File: src/rtl/rxdata_pkg.sv
// Shared constants and types for the rxdata hex-line parser.
// The ASCII codes, state encoding and digit limit live here so that other parsers can reuse them.
package rxdata_pkg;

    localparam logic [7:0] CH_ZERO = 8'h30;
    localparam logic [7:0] CH_X_LO = 8'h78;
    localparam logic [7:0] CH_X_HI = 8'h58;
    localparam logic [7:0] CH_CR   = 8'h0D;
    localparam logic [7:0] CH_LF   = 8'h0A;

    localparam logic [1:0] ST_IDLE   = 2'd0;
    localparam logic [1:0] ST_ZERO   = 2'd1;
    localparam logic [1:0] ST_X      = 2'd2;
    localparam logic [1:0] ST_DIGITS = 2'd3;

    localparam logic [3:0] MAX_DIGITS = 4'd8;

    typedef enum logic [1:0] {
        IDLE   = ST_IDLE,
        ZERO   = ST_ZERO,
        X      = ST_X,
        DIGITS = ST_DIGITS
    } state_t;

    function automatic logic is_eol(input logic [7:0] ch);
        return (ch == CH_CR) || (ch == CH_LF);
    endfunction

endpackage

File: src/rtl/rxdata_hex2nib.sv
// Combinational ASCII hex-digit decoder: 0-9, A-F and a-f map to a nibble plus a valid flag.
module hex2nib (
    input  logic [7:0] i_char,
    output logic [3:0] o_nib,
    output logic       o_valid
);

    logic is_dec;
    logic is_alpha;

    // Letters A-F and a-f both carry 1..6 in the low nibble, so one +9 covers both cases.
    always_comb begin
        is_dec   = (i_char >= 8'h30) && (i_char <= 8'h39);
        is_alpha = ((i_char >= 8'h41) && (i_char <= 8'h46)) ||
                   ((i_char >= 8'h61) && (i_char <= 8'h66));
        o_valid  = is_dec || is_alpha;
        o_nib    = is_alpha ? (i_char[3:0] + 4'd9) : i_char[3:0];
    end

endmodule

File: src/rtl/rxdata.sv
// Parses "0x" + 1..8 hex digits + CR/LF from a byte stream into a 32-bit word,
// pulsing o_stb on a complete line and o_err on malformed input or an inter-byte timeout.
module rxdata
    import rxdata_pkg::*;
#(
    parameter logic [23:0] TIMEOUT = 24'd0
) (
    input  logic        i_clk,
    input  logic        i_reset,
    input  logic        i_stb,
    input  logic [7:0]  i_data,
    output logic        o_stb,
    output logic [31:0] o_data,
    output logic        o_err,
    output logic        o_busy
);

    state_t      state_q;
    state_t      state_d;
    logic [31:0] acc_q;
    logic [31:0] acc_d;
    logic [3:0]  count_q;
    logic [3:0]  count_d;
    logic [23:0] timer_q;
    logic [23:0] timer_d;
    logic [31:0] data_d;
    logic        stb_d;
    logic        err_d;
    logic        abort;
    logic        timeout_hit;
    logic [3:0]  nib;
    logic        nib_valid;

    hex2nib u_hex2nib (
        .i_char  (i_data),
        .o_nib   (nib),
        .o_valid (nib_valid)
    );

    assign o_busy = (state_q != IDLE);

    always_comb begin
        state_d     = state_q;
        acc_d       = acc_q;
        count_d     = count_q;
        data_d      = o_data;
        stb_d       = 1'b0;
        err_d       = 1'b0;
        abort       = 1'b0;
        timer_d     = 24'd0;
        timeout_hit = 1'b0;

        // A byte arriving on the expiry cycle wins: expiry only considered when i_stb is low.
        if ((TIMEOUT != 24'd0) && (state_q != IDLE) && !i_stb) begin
            if (timer_q == TIMEOUT - 24'd1) begin
                timeout_hit = 1'b1;
            end else begin
                timer_d = timer_q + 24'd1;
            end
        end

        if (timeout_hit) begin
            abort = 1'b1;
        end else if (i_stb) begin
            case (state_q)
                IDLE: begin
                    if (i_data == CH_ZERO) begin
                        state_d = ZERO;
                    end
                end
                ZERO: begin
                    if ((i_data == CH_X_LO) || (i_data == CH_X_HI)) begin
                        state_d = X;
                    end else begin
                        abort = 1'b1;
                    end
                end
                X: begin
                    if (nib_valid) begin
                        state_d = DIGITS;
                        acc_d   = {28'h0, nib};
                        count_d = 4'd1;
                    end else begin
                        abort = 1'b1;
                    end
                end
                DIGITS: begin
                    if (nib_valid) begin
                        if (count_q < MAX_DIGITS) begin
                            acc_d   = {acc_q[27:0], nib};
                            count_d = count_q + 4'd1;
                        end else begin
                            abort = 1'b1;
                        end
                    end else if (is_eol(i_data)) begin
                        data_d  = acc_q;
                        stb_d   = 1'b1;
                        state_d = IDLE;
                        acc_d   = 32'h0;
                        count_d = 4'd0;
                    end else begin
                        abort = 1'b1;
                    end
                end
                default: state_d = IDLE;
            endcase
        end

        if (abort) begin
            state_d = IDLE;
            err_d   = 1'b1;
            acc_d   = 32'h0;
            count_d = 4'd0;
            timer_d = 24'd0;
        end
    end

    always_ff @(posedge i_clk) begin
        if (i_reset) begin
            state_q <= IDLE;
            acc_q   <= 32'h0;
            count_q <= 4'd0;
            timer_q <= 24'd0;
            o_data  <= 32'h0;
            o_stb   <= 1'b0;
            o_err   <= 1'b0;
        end else begin
            state_q <= state_d;
            acc_q   <= acc_d;
            count_q <= count_d;
            timer_q <= timer_d;
            o_data  <= data_d;
            o_stb   <= stb_d;
            o_err   <= err_d;
        end
    end

endmodule

File: config.mk
export PLATFORM = asap7
export DESIGN_NAME = rxdata
export DESIGN_NICKNAME = d
export VERILOG_FILES = /design/src/rtl/rxdata_pkg.sv /design/src/rtl/rxdata_hex2nib.sv /design/src/rtl/rxdata.sv
export SDC_FILE = /design/constraint.sdc
export NUM_CORES = 1
export LEC_CHECK = 0
export ABC_CLOCK_PERIOD_IN_PS = 220
export BUFFER_PORTS_ARGS = -buffer_cell BUFx4_ASAP7_75t_R
export CORE_ASPECT_RATIO = 0.75
export CORE_UTILIZATION = 48
export CORNER = BC
export CTS_CLUSTER_SIZE = 8
export DETAILED_ROUTE_END_ITERATION = 7
export GPL_TIMING_DRIVEN = 0
export HOLD_SLACK_MARGIN = 15.0
export PLACE_DENSITY = 0.72
export SLEW_MARGIN = 0
export SYNTH_ARGS = -nofsm -noshare
export SYNTH_HDL_FRONTEND = slang
export SYNTH_SLANG_ARGS = --single-unit
File: constraint.sdc
# times in ps, capacitances in fF
create_clock -name i_clk -period 220 [get_ports i_clk]
set_input_delay 0 -clock i_clk [delete_from_list [all_inputs] [get_ports i_clk]]
set_output_delay 0 -clock i_clk [all_outputs]
set_load 1 [all_outputs]
==> metrics.cfg, run 1 <==
[cells_and_area]
num_antenna_cells = 0
final_nets = 462
most_common_cell_after_layout_fill_and_taps_aside = DFFHQNx1_ASAP7_75t_R
fill_cells = 552
multiInputGateArea_um2 = 23.2
drive_above_1_share = 0.440
layout-area-overhead-vs-synth_pct = 19.7
layout.area.seq_um2 = 21.0
final_cell_mix = 71 x DFFHQNx1_ASAP7_75t_R, 51 x BUFx4_ASAP7_75t_R, 47 x INVx1_ASAP7_75t_R

[hold_path]
worstHoldStart = i_reset
hp-class = input port to register

[floorplan]
placement_rows = 32
die_w_um = 13.8
placeableCoreArea_um2 = 101
fp.dieArea_um2 = 149
initial_utilization = 0.492
io-pin-count = 46
fp.dieH_um = 10.8

[timing]
max_freq_mhz = 4720
grt_setup_unrepaired = no
tightest_slew_ps = 42.7
post-route-period-util = 0.963
maxSlewHeadroom = 0.866
setup_tns_ps = 0
worst_clock_skew_ps = 2.77
period_needed_ps = 212
timing_hold_violations_final = 0
max_slew_violations = 0
fin_hold_ws_ps = 17.6
setup_violations = 0

[critical_path]
cp-start-kind = register
criticalPathCategory = register to register
path_max_fanout = 10
critPathRequiredTime_ps = 260
crit-reg2reg-launch = state_q[0]
startpoint = state_q[0]
setup.worst_path.end_class = register
critPathArrivalTime_ps = 252

[grt]
first_global_vias = 3254
grtUsageTotal = 0.0766
overflow = 0
wire_length_of_the_first_global_routing_pass_um = 1460
grt_max_degree = 13

[routing]
postRouteAntennaNets = 0
wire_per_inst_um = 1.66
routed_wirelength_um = 863
avgViaCountPerCell = 6.43
detailroute.via_count = 3335
drtIter0Drc = 79
dr.pass1.iters = 3
drc = 0

[cts]
cts_htree_levels = 3
tritoncts_num_sinks = 72
ctsRootBufferMaster = BUFx4_ASAP7_75t_R
clk_pin_slew_worst_paths_ps = 18
insertion_delay_ps = 47
cts_tree = done
cts-buffers-inserted = 9
cts-root-to-sink-buffers = 2

[synthesis]
synth.net_count = 383
netlist.area_leader.share = 0.422
netlist_instances = 372
synth_area_leader_cell = DFFHQNx1_ASAP7_75t_R
synthesis.yosys.warnings = 1
yosys_register_bits = 72
seq_area_frac_synth = 0.422
synthesis.area_per_instance_um2 = 0.134
netlist_top_cells_area = DFFHQNx1_ASAP7_75t_R 42%, AOI21x1_ASAP7_75t_R 8.4%, OA211x2_ASAP7_75t_R 8.2%
yosysUniqueCellTypes = 29
synth.cell_area_um2 = 49.8

[power_and_ir_drop]
vdd_drop_max_mv = 4.08
power_density_mw_per_mm2 = 15000
power.leakage_nw = 42.9

[place]
dpl_hpwl_um = 637
gp_congestion = 0.510
place.port_buffers = 42

[outcome]
status = finished, final reports clean

[flow_run]
max-cap-violations = 0

-- registers in the layout, summed over array words and instances, names as in the netlist --
| name | flops |
|---|---|
| o_stb | 1 |
| count_q | 4 |
| o_data | 32 |
| acc_q | 32 |
| o_err | 1 |
| state_q | 2 |
-- timing repair --
| item | in CTS | in global routing |
|---|---|---|
| hold buffers | 24 | 0 |
| setup buffers | 0 | 2 |
| hold endpoints to repair | 44 | 0 |
| gates resized for setup | 0 | 1 |
| setup endpoints to repair | 0 | 1 |
-- metal layers --
metal / wire [um] / track usage / share of wire
M6: 0 / 0 / 0
M4: 46 / 0.0279 / 0.053
M3: 418 / 0.154 / 0.48
M5: 24 / 0.0251 / 0.028
M7: 0 / 0 / 0
M2: 373 / 0.166 / 0.43
-- synth_stat cells --
cell	n
XNOR2x2_ASAP7_75t_R	1
NOR2x1_ASAP7_75t_R	5
BUFx12f_ASAP7_75t_R	5
AO221x1_ASAP7_75t_R	1
OR4x1_ASAP7_75t_R	4
NOR3x1_ASAP7_75t_R	2
AOI21x1_ASAP7_75t_R	36
BUFx6f_ASAP7_75t_R	6
AOI221x1_ASAP7_75t_R	1
NAND3x1_ASAP7_75t_R	1
AND2x2_ASAP7_75t_R	9
OR5x2_ASAP7_75t_R	1
AO21x1_ASAP7_75t_R	5
NAND2x1_ASAP7_75t_R	39
BUFx2_ASAP7_75t_R	11
AND4x1_ASAP7_75t_R	1
AND3x1_ASAP7_75t_R	4
INVx1_ASAP7_75t_R	47
BUFx3_ASAP7_75t_R	6
OR5x1_ASAP7_75t_R	3
AO21x2_ASAP7_75t_R	1
OR2x2_ASAP7_75t_R	33
OA211x2_ASAP7_75t_R	35
AO22x2_ASAP7_75t_R	1
AO211x2_ASAP7_75t_R	2
DFFHQNx1_ASAP7_75t_R	72
OR3x1_ASAP7_75t_R	31
AOI211x1_ASAP7_75t_R	4
OA21x2_ASAP7_75t_R	5
-- per-stage QoR --
stage               instance area [um2]  power (mW)  std cells  worst slack [ps]   util
finish                             59.6       0.893        519              8.19  0.588
global route                       59.6       0.914        519             0.503  0.588
CTS                                59.4       0.896        517              4.64  0.587
detailed placement                 55.9       0.554        478              9.68  0.552
global placement                   55.9       0.553        478              9.61  0.552
floorplan                          49.8       0.544        372              27.0      -
-- critical path, stage by stage (launching register included) --
cell and delay (ps):
DFFHQNx1_ASAP7_75t_R 37, BUFx2_ASAP7_75t_R 21, INVx1_ASAP7_75t_R 14, AO22x2_ASAP7_75t_R 24
AO21x2_ASAP7_75t_R 21, BUFx3_ASAP7_75t_R 21, OR5x1_ASAP7_75t_R 28, BUFx2_ASAP7_75t_R 15
AOI21x1_ASAP7_75t_R 7, BUFx2_ASAP7_75t_R 13
-- power breakdown --
group	internal (mW)	switching [mW]	total, mW	leakage, nW
Combinational	0.0253	0.0260	0.0513	29.6
Clock	0.169	0.182	0.351	1.37
Sequential	0.491	0.00000561	0.491	11.9
Total	0.686	0.208	0.893	42.9
-- cells by family after synthesis --
kind of cell    after synthesis  share of synthesized area
xor+xnor                      1                    0.00322
simple gates                133                      0.242
flops                        72                      0.422
compound gates               91                      0.221
buf+inv                      75                      0.112
-- layout make-up --
cell class / count / share of cell area
plain buffers: 28 / 0.0590
repair buffers: 68 / 0.104
multi-input cells: 225 / 0.390
inverters: 47 / 0.0345
clock buffers: 11 / 0.0233
clock inverters: 4 / 0.00538
well taps: 64 / 0.0313
flip-flops and latches: 72 / 0.353
-- final timing paths --
kind | to | slack, ps | cells past startpoint
max | acc_q[0] | 8 | 9
min | count_q[0] | 18 | 5
max reg2reg | acc_q[0] | 8 | 9
min reg2reg | acc_q[3] | 48 | 1
No activity file was read; power rests on OpenSTA's default activity.
==> run 2: changes to the inputs <==
--- a/config.mk
+++ b/config.mk
@@ -5,6 +5,7 @@
 export SDC_FILE = /design/constraint.sdc
 export NUM_CORES = 1
 export LEC_CHECK = 0
+export ABC_AREA = 1
 export ABC_CLOCK_PERIOD_IN_PS = 220
 export BUFFER_PORTS_ARGS = -buffer_cell BUFx4_ASAP7_75t_R
 export CORE_ASPECT_RATIO = 0.75
@@ -12,6 +13,7 @@
 export CORNER = BC
 export CTS_CLUSTER_SIZE = 8
 export DETAILED_ROUTE_END_ITERATION = 7
+export GPL_ROUTABILITY_DRIVEN = 0
 export GPL_TIMING_DRIVEN = 0
 export HOLD_SLACK_MARGIN = 15.0
 export PLACE_DENSITY = 0.72
==> run 2 against run 1 <==
Effect of this change: total power increased by 6.7%; clock-buffer cell count increased by 3; first-iteration DRC count down 7.6%; area after synthesis grew 21%; critical endpoint is now count_q[2].
==> metrics.cfg, run 2 <==
[power_and_ir_drop]
power_density_mw_per_mm2 = 13500  ; -10%
power.leakage_nw = 45.5  ; +6.0%
vdd_drop_max_mv = 4.60  ; +13%

[timing]
maxSlewHeadroom = 0.850  ; -0.0169
worst_clock_skew_ps = 2.86  ; +0.0941 ps
tightest_slew_ps = 48.2  ; +5.42 ps
max_freq_mhz = 4730  ; +0.23%
max_slew_violations = 0  ; unchanged
fin_ws_ps = 8.68  ; +0.488 ps
setup_violations = 0  ; unchanged
timing_hold_violations_final = 0  ; unchanged
setup_tns_ps = 0  ; unchanged
period_needed_ps = 211  ; -0.488 ps
post-route-period-util = 0.961  ; -0.00222
grt_setup_unrepaired = no

[synthesis]
top_flip_flop_cell_by_instance_count_after_synthesis = DFFHQNx1_ASAP7_75t_R
yosys_register_bits = 72  ; unchanged
yosysUniqueCellTypes = 22  ; -24%
synth_top_cells_by_count = 102 x NOR2x1_ASAP7_75t_R, 80 x INVx1_ASAP7_75t_R, 79 x NAND2x1_ASAP7_75t_R, 72 x DFFHQNx1_ASAP7_75t_R, 39 x AOI21x1_ASAP7_75t_R
netlist_top_cells_area = DFFHQNx1_ASAP7_75t_R 35%, NOR2x1_ASAP7_75t_R 15%, NAND2x1_ASAP7_75t_R 11%
netlist.area_leader.share = 0.347  ; -0.0744
netlist_instances = 499  ; +34%
synth.cell_area_um2 = 60.4  ; +21%
seq_area_frac_synth = 0.347  ; -0.0744
synth_area_leader_cell = DFFHQNx1_ASAP7_75t_R
synth.most_common_cell = NOR2x1_ASAP7_75t_R
synthesis.area_per_instance_um2 = 0.121  ; -9.5%
synth.net_count = 510  ; +33%
synthesis.yosys.warnings = 1  ; unchanged
asyncSetResetFlopFracSynth = 0  ; unchanged

[grt]
first_global_vias = 3801  ; +17%
grtUsageTotal = 0.0742  ; -0.00233
grt_max_degree = 13  ; unchanged
wire_length_of_the_first_global_routing_pass_um = 1710  ; +17%
overflow = 0  ; unchanged

[critical_path]
startpoint = state_q[1]
critPathRequiredTime_ps = 258  ; about the same
path_max_fanout = 10  ; unchanged
endpoint = count_q[2]
r2r_cells = 11  ; +2
criticalPathCategory = register to register
worst_r2r_endpoint = count_q[2]
crit-reg2reg-launch = state_q[1]
setup.worst_path.end_class = register
cp-start-kind = register
reg2reg_setup_slack_ps = 9  ; about the same
critPathArrivalTime_ps = 250  ; -2 ps

[floorplan]
placement_rows = 35  ; +9.4%
initial_utilization = 0.496  ; +0.00387
fp.dieArea_um2 = 175  ; +18%
io-pin-count = 46  ; unchanged
fp.dieH_um = 11.7  ; +8.3%
placeableCoreArea_um2 = 122  ; +20%
die_w_um = 15.0  ; +8.7%

[cts]
cts-root-to-sink-buffers = 2  ; unchanged
insertion_delay_ps = 47  ; about the same
clk_pin_slew_worst_paths_ps = 18  ; about the same
cts_tree = done
cts_htree_levels = 3  ; unchanged
cts-buffers-inserted = 9  ; unchanged
ctsRootBufferMaster = BUFx4_ASAP7_75t_R
tritoncts_num_sinks = 72  ; unchanged

[routing]
avgViaCountPerCell = 5.87  ; -8.7%
drtIter0Drc = 73  ; -7.6%
routed_wirelength_um = 987  ; +14%
postRouteAntennaNets = 0  ; unchanged
detailroute.via_count = 3801  ; +14%
wire_per_inst_um = 1.52  ; -8.4%
drc = 0  ; unchanged
dr.pass1.iters = 4  ; +1

[outcome]
status = finished, final reports clean

[cells_and_area]
layout-area-overhead-vs-synth_pct = 17.2
num_antenna_cells = 0  ; unchanged
postLayoutCoreUtil = 0.581  ; -0.00767
largest_registers = acc_q (32), o_data (32), count_q (4)
final_nets = 584  ; +26%
final_cell_mix = 101 x NOR2x1_ASAP7_75t_R, 80 x INVx1_ASAP7_75t_R, 79 x NAND2x1_ASAP7_75t_R
drive_above_1_share = 0.329  ; -0.111
final_design_area_no_fill_um2 = 70.8  ; +19%
most_common_cell_after_layout_fill_and_taps_aside = NOR2x1_ASAP7_75t_R
fill_cells = 670  ; +21%

[place]
total_cell_area_at_the_placement_stage_um2 = 66.7  ; +19%
place.port_buffers = 41  ; -2.4%
pre_cts_slack_ps = -21.9  ; -31.6 ps
dpl_hpwl_um = 757  ; +19%

[hold_path]
hp-class = input port to register

[flow_run]
max-cap-violations = 0  ; unchanged

run 2: changes by cell type in the layout (fill, tap and decap cells not counted), moves of 5 or more:
cell                 delta
OR3x1_ASAP7_75t_R      -31
OAI21x1_ASAP7_75t_R     +9
NOR2x1_ASAP7_75t_R     +96
OR2x2_ASAP7_75t_R      -33
NAND2x1_ASAP7_75t_R    +40
BUFx4f_ASAP7_75t_R      +5
INVx1_ASAP7_75t_R      +33
AND2x2_ASAP7_75t_R      -5
NOR2x2_ASAP7_75t_R     +33
run 2: logic make-up (layout without fill, tap and decap cells):
logic type	after synthesis	after routing	synth area share
AOI/OAI and AO/OA	84	84	0.160
buffers and inverters	113	192	0.112
and+or+nand+nor	226	226	0.369
DFF	72	72	0.347
xor gates and xnor gates	4	4	0.0106
run 2: metrics by stage:
stage | cells | total power, mW | hold WS (ps)
after global routing | 648 | 0.974 | 19.1
after global placement | 610 | 0.556 | 15.4
final | 648 | 0.953 | 19.4
after detailed placement | 610 | 0.556 | 15.5
after floorplan | 499 | 0.547 | -3.60
after CTS | 648 | 0.957 | 18.3
run 2: cell type report:
type,count,area [um2],share of cell area
multi-input cells,314,32.7,0.462
flip-flops and latches,72,21.0,0.297
clock inverters,2,0.190,0.00268
well taps,70,2.04,0.0288
repair buffers,63,5.88,0.0830
clock buffers,14,1.90,0.0268
plain buffers,32,3.53,0.0498
inverters,81,3.57,0.0504
run 2: worst min path at each step:
stage	slack, ps	cells after the start	to	startpoint
2_1_floorplan	-4	1	o_err	i_reset
3_3_place_gp	15	2	o_stb	i_reset
3_5_place_dp	16	2	o_stb	i_reset
4_1_cts	18	8	state_q[1]	i_data[4]
5_1_grt	19	8	state_q[1]	i_data[4]
6_report	19	8	state_q[1]	i_data[4]
run 2: repair_timing:
item,CTS,global route
endpoints found under the setup margin,59,46
hold buffers,20,0
pin swaps,2,0
resized for setup,10,6
setup buffers,2,0
endpoints found under the hold margin,22,0
run 2: critical path: stages, from the launching register on:
cell,delay [ps]
DFFHQNx1_ASAP7_75t_R,36
BUFx3_ASAP7_75t_R,21
INVx1_ASAP7_75t_R,10
NOR2x1_ASAP7_75t_R,13
OAI21x1_ASAP7_75t_R,11
OA21x2_ASAP7_75t_R,18
NAND2x1_ASAP7_75t_R,7
NAND2x1_ASAP7_75t_R,13
NAND2x1_ASAP7_75t_R,10
BUFx3_ASAP7_75t_R,24
BUFx6f_ASAP7_75t_R,22
NOR2x1_ASAP7_75t_R,10
run 2: power breakdown:
group / switching [mW] / internal, mW
logic: 0.0317 / 0.0230
clock network: 0.185 / 0.222
registers: 0.000104 / 0.491
run 2: routing by layer:
| metal | vias up | track usage | routed length [um] |
|---|---|---|---|
| M3 | 115 | 0.142 | 446 |
| M5 | 0 | 0.0210 | 33 |
| M6 | 0 | 0 | 0 |
| M7 | - | 0 | 0 |
| M2 | 1993 | 0.175 | 451 |
| M1 | 1657 | - | - |
| M4 | 36 | 0.0246 | 56 |
==> run 3: changes to the inputs <==
--- a/config.mk
+++ b/config.mk
@@ -11,6 +11,7 @@
 export CORE_ASPECT_RATIO = 0.75
 export CORE_UTILIZATION = 48
 export CORNER = BC
+export CTS_BUF_LIST = BUFx16f_ASAP7_75t_R
 export CTS_CLUSTER_SIZE = 8
 export DETAILED_ROUTE_END_ITERATION = 7
 export GPL_ROUTABILITY_DRIVEN = 0
==> run 3 against run 2 <==
Effect of this change: sequential share of layout area fell by 0.44 points; critical endpoint is now acc_q[25]; utilization is 0.87 points higher; sequential power grew 1%; total power is 26% higher; first-iteration DRC count is 15% lower; final cell count fell by 1.1%; combinational power is 4.9% lower; setup slack got worse by 0.44 ps; non-clock buffer count shrank 7.
==> metrics.cfg, run 3 (same netlist as run 2, synthesis figures left out) <==
[cells_and_area]
most_common_cell_after_layout_fill_and_taps_aside = NOR2x1_ASAP7_75t_R
postLayoutCoreUtil = 0.589  ; +0.00873
multiInputGateArea_um2 = 32.7  ; unchanged
num_antenna_cells = 0  ; unchanged
final_design_area_no_fill_um2 = 71.9  ; +1.5%
final_cell_mix = 101 x NOR2x1_ASAP7_75t_R, 81 x INVx1_ASAP7_75t_R, 79 x NAND2x1_ASAP7_75t_R
largest_registers = acc_q (32), o_data (32), count_q (4)
layout.area.seq_um2 = 21.0  ; unchanged
fill_cells = 667  ; -0.45%
final_nets = 577  ; -1.2%
layout-area-overhead-vs-synth_pct = 19.0
drive_above_1_share = 0.319  ; -0.00998

[cts]
tritoncts_num_sinks = 72  ; unchanged
ctsRootBufferMaster = BUFx16f_ASAP7_75t_R
cts_tree = done
clk_pin_slew_worst_paths_ps = 9  ; -9 ps
insertion_delay_ps = 38  ; -9 ps
cts-root-to-sink-buffers = 2  ; unchanged
cts_htree_levels = 3  ; unchanged
cts-buffers-inserted = 9  ; unchanged

[power_and_ir_drop]
power.leakage_nw = 47.0  ; +3.5%
power_density_mw_per_mm2 = 16700  ; +24%
vdd_drop_max_mv = 7.16  ; +56%

[critical_path]
path_max_fanout = 10  ; unchanged
r2r_cells = 11  ; unchanged
crit-reg2reg-launch = state_q[1]
cp-start-kind = register
critPathArrivalTime_ps = 238  ; -12 ps
setup.worst_path.end_class = register
critPathRequiredTime_ps = 246  ; -12 ps
criticalPathCategory = register to register
worst_r2r_endpoint = acc_q[25]
reg2reg_setup_slack_ps = 8  ; about the same

[routing]
drtIter0Drc = 62  ; -15%
avgViaCountPerCell = 5.90  ; +0.53%
routed_wirelength_um = 999  ; +1.2%
dr.pass1.iters = 4  ; unchanged
postRouteAntennaNets = 0  ; unchanged
detailroute.via_count = 3780  ; -0.55%
wire_per_inst_um = 1.56  ; +2.3%
drc = 0  ; unchanged

[hold_path]
hold-path-cell-count = 6  ; -2
hp-class = input port to register
worstHoldEndpoint = state_q[1]
worstHoldStart = i_stb

[grt]
first_global_vias = 3789  ; -0.32%
grtUsageTotal = 0.0749  ; +0.000684
grt_max_degree = 13  ; unchanged
wire_length_of_the_first_global_routing_pass_um = 1720  ; +0.41%
overflow = 0  ; unchanged

[timing]
tightest_slew_ps = 48.1  ; -0.00800 ps
post-route-period-util = 0.963  ; +0.00202
timing_hold_violations_final = 0  ; unchanged
max_freq_mhz = 4720  ; -0.21%
grt_setup_unrepaired = no
setup_violations = 0  ; unchanged
max_slew_violations = 0  ; unchanged
setup_tns_ps = 0  ; unchanged
worst_clock_skew_ps = 3.00  ; +0.135 ps
maxSlewHeadroom = 0.850  ; about the same
period_needed_ps = 212  ; +0.444 ps

[floorplan]
io-pin-count = 46  ; unchanged
die_w_um = 15.0  ; unchanged
placement_rows = 35  ; unchanged
initial_utilization = 0.496  ; unchanged
fp.dieH_um = 11.7  ; unchanged
placeableCoreArea_um2 = 122  ; unchanged
fp.dieArea_um2 = 175  ; unchanged

[place]
dpl_hpwl_um = 757  ; unchanged
total_cell_area_at_the_placement_stage_um2 = 66.7  ; unchanged
place.port_buffers = 41  ; unchanged

[outcome]
status = finished, final reports clean

[flow_run]
max-cap-violations = 0  ; unchanged

run 3: cell types whose count changed in the layout (fill, tap and decap cells not counted):
cell,change
BUFx4f_ASAP7_75t_R,-1
BUFx24_ASAP7_75t_R,-1
INVx2_ASAP7_75t_R,+3
BUFx16f_ASAP7_75t_R,+10
BUFx2_ASAP7_75t_R,-9
BUFx4_ASAP7_75t_R,-9
BUFx12_ASAP7_75t_R,-1
INVx1_ASAP7_75t_R,+1
run 3: per-layer routing:
layer / wire, um / GRT usage
M6: 0 / 0
M5: 29 / 0.0220
M4: 52 / 0.0237
M2: 459 / 0.177
M3: 458 / 0.143
M7: 0 / 0
run 3: cell type report:
| cell class | count | share of cell area |
|---|---|---|
| multi-input cells | 314 | 0.455 |
| flip-flops and latches | 72 | 0.292 |
| repair buffers | 56 | 0.0748 |
| inverters | 81 | 0.0497 |
| plain buffers | 32 | 0.0495 |
| clock buffers | 10 | 0.0446 |
| well taps | 70 | 0.0284 |
| clock inverters | 6 | 0.00568 |
run 3: metrics by stage:
step / std cells / hold WS, ps / setup slack [ps] / power (mW)
finish: 641 / 18.1 / 8.23 / 1.20
detailed placement: 610 / 15.5 / -21.9 / 0.556
floorplan: 499 / -3.60 / 0.352 / 0.547
CTS: 640 / 17.7 / -2.26 / 1.21
global placement: 610 / 15.4 / -20.7 / 0.556
global route: 641 / 18.0 / 0.335 / 1.23
run 3: worst max-delay path, stage by stage (launching register included):
cell and delay, ps:
DFFHQNx1_ASAP7_75t_R 33, BUFx3_ASAP7_75t_R 21, INVx1_ASAP7_75t_R 10, NOR2x1_ASAP7_75t_R 13, OAI21x1_ASAP7_75t_R 11, OA21x2_ASAP7_75t_R 18
NAND2x1_ASAP7_75t_R 7, NAND2x1_ASAP7_75t_R 15, NAND2x1_ASAP7_75t_R 12, BUFx4f_ASAP7_75t_R 22, BUFx6f_ASAP7_75t_R 21, NOR2x1_ASAP7_75t_R 9
run 3: repair_timing:
item,CTS,global route
gates resized for setup,8,9
setup buffers,2,1
hold buffers,12,0
pin swaps,2,1
setup endpoints to repair,59,50
endpoints found under the hold margin,8,0
run 3: report_power, final:
group          internal, mW  switching (mW)  total (mW)
Clock                 0.423           0.230       0.653
Sequential            0.497       0.0000818       0.497
Combinational        0.0210          0.0311      0.0521
run 3: how the worst max path moves through the flow:
stage,start,endpoint,slack [ps],cells after the start
after floorplan,state_q[1],count_q[0],0.4,10
after global placement,state_q[1],o_data[2],-21,9
after detailed placement,state_q[1],o_data[1],-22,9
after CTS,state_q[1],o_data[1],-2,9
after global routing,state_q[1],acc_q[25],0.3,11
final,state_q[1],acc_q[25],8,11
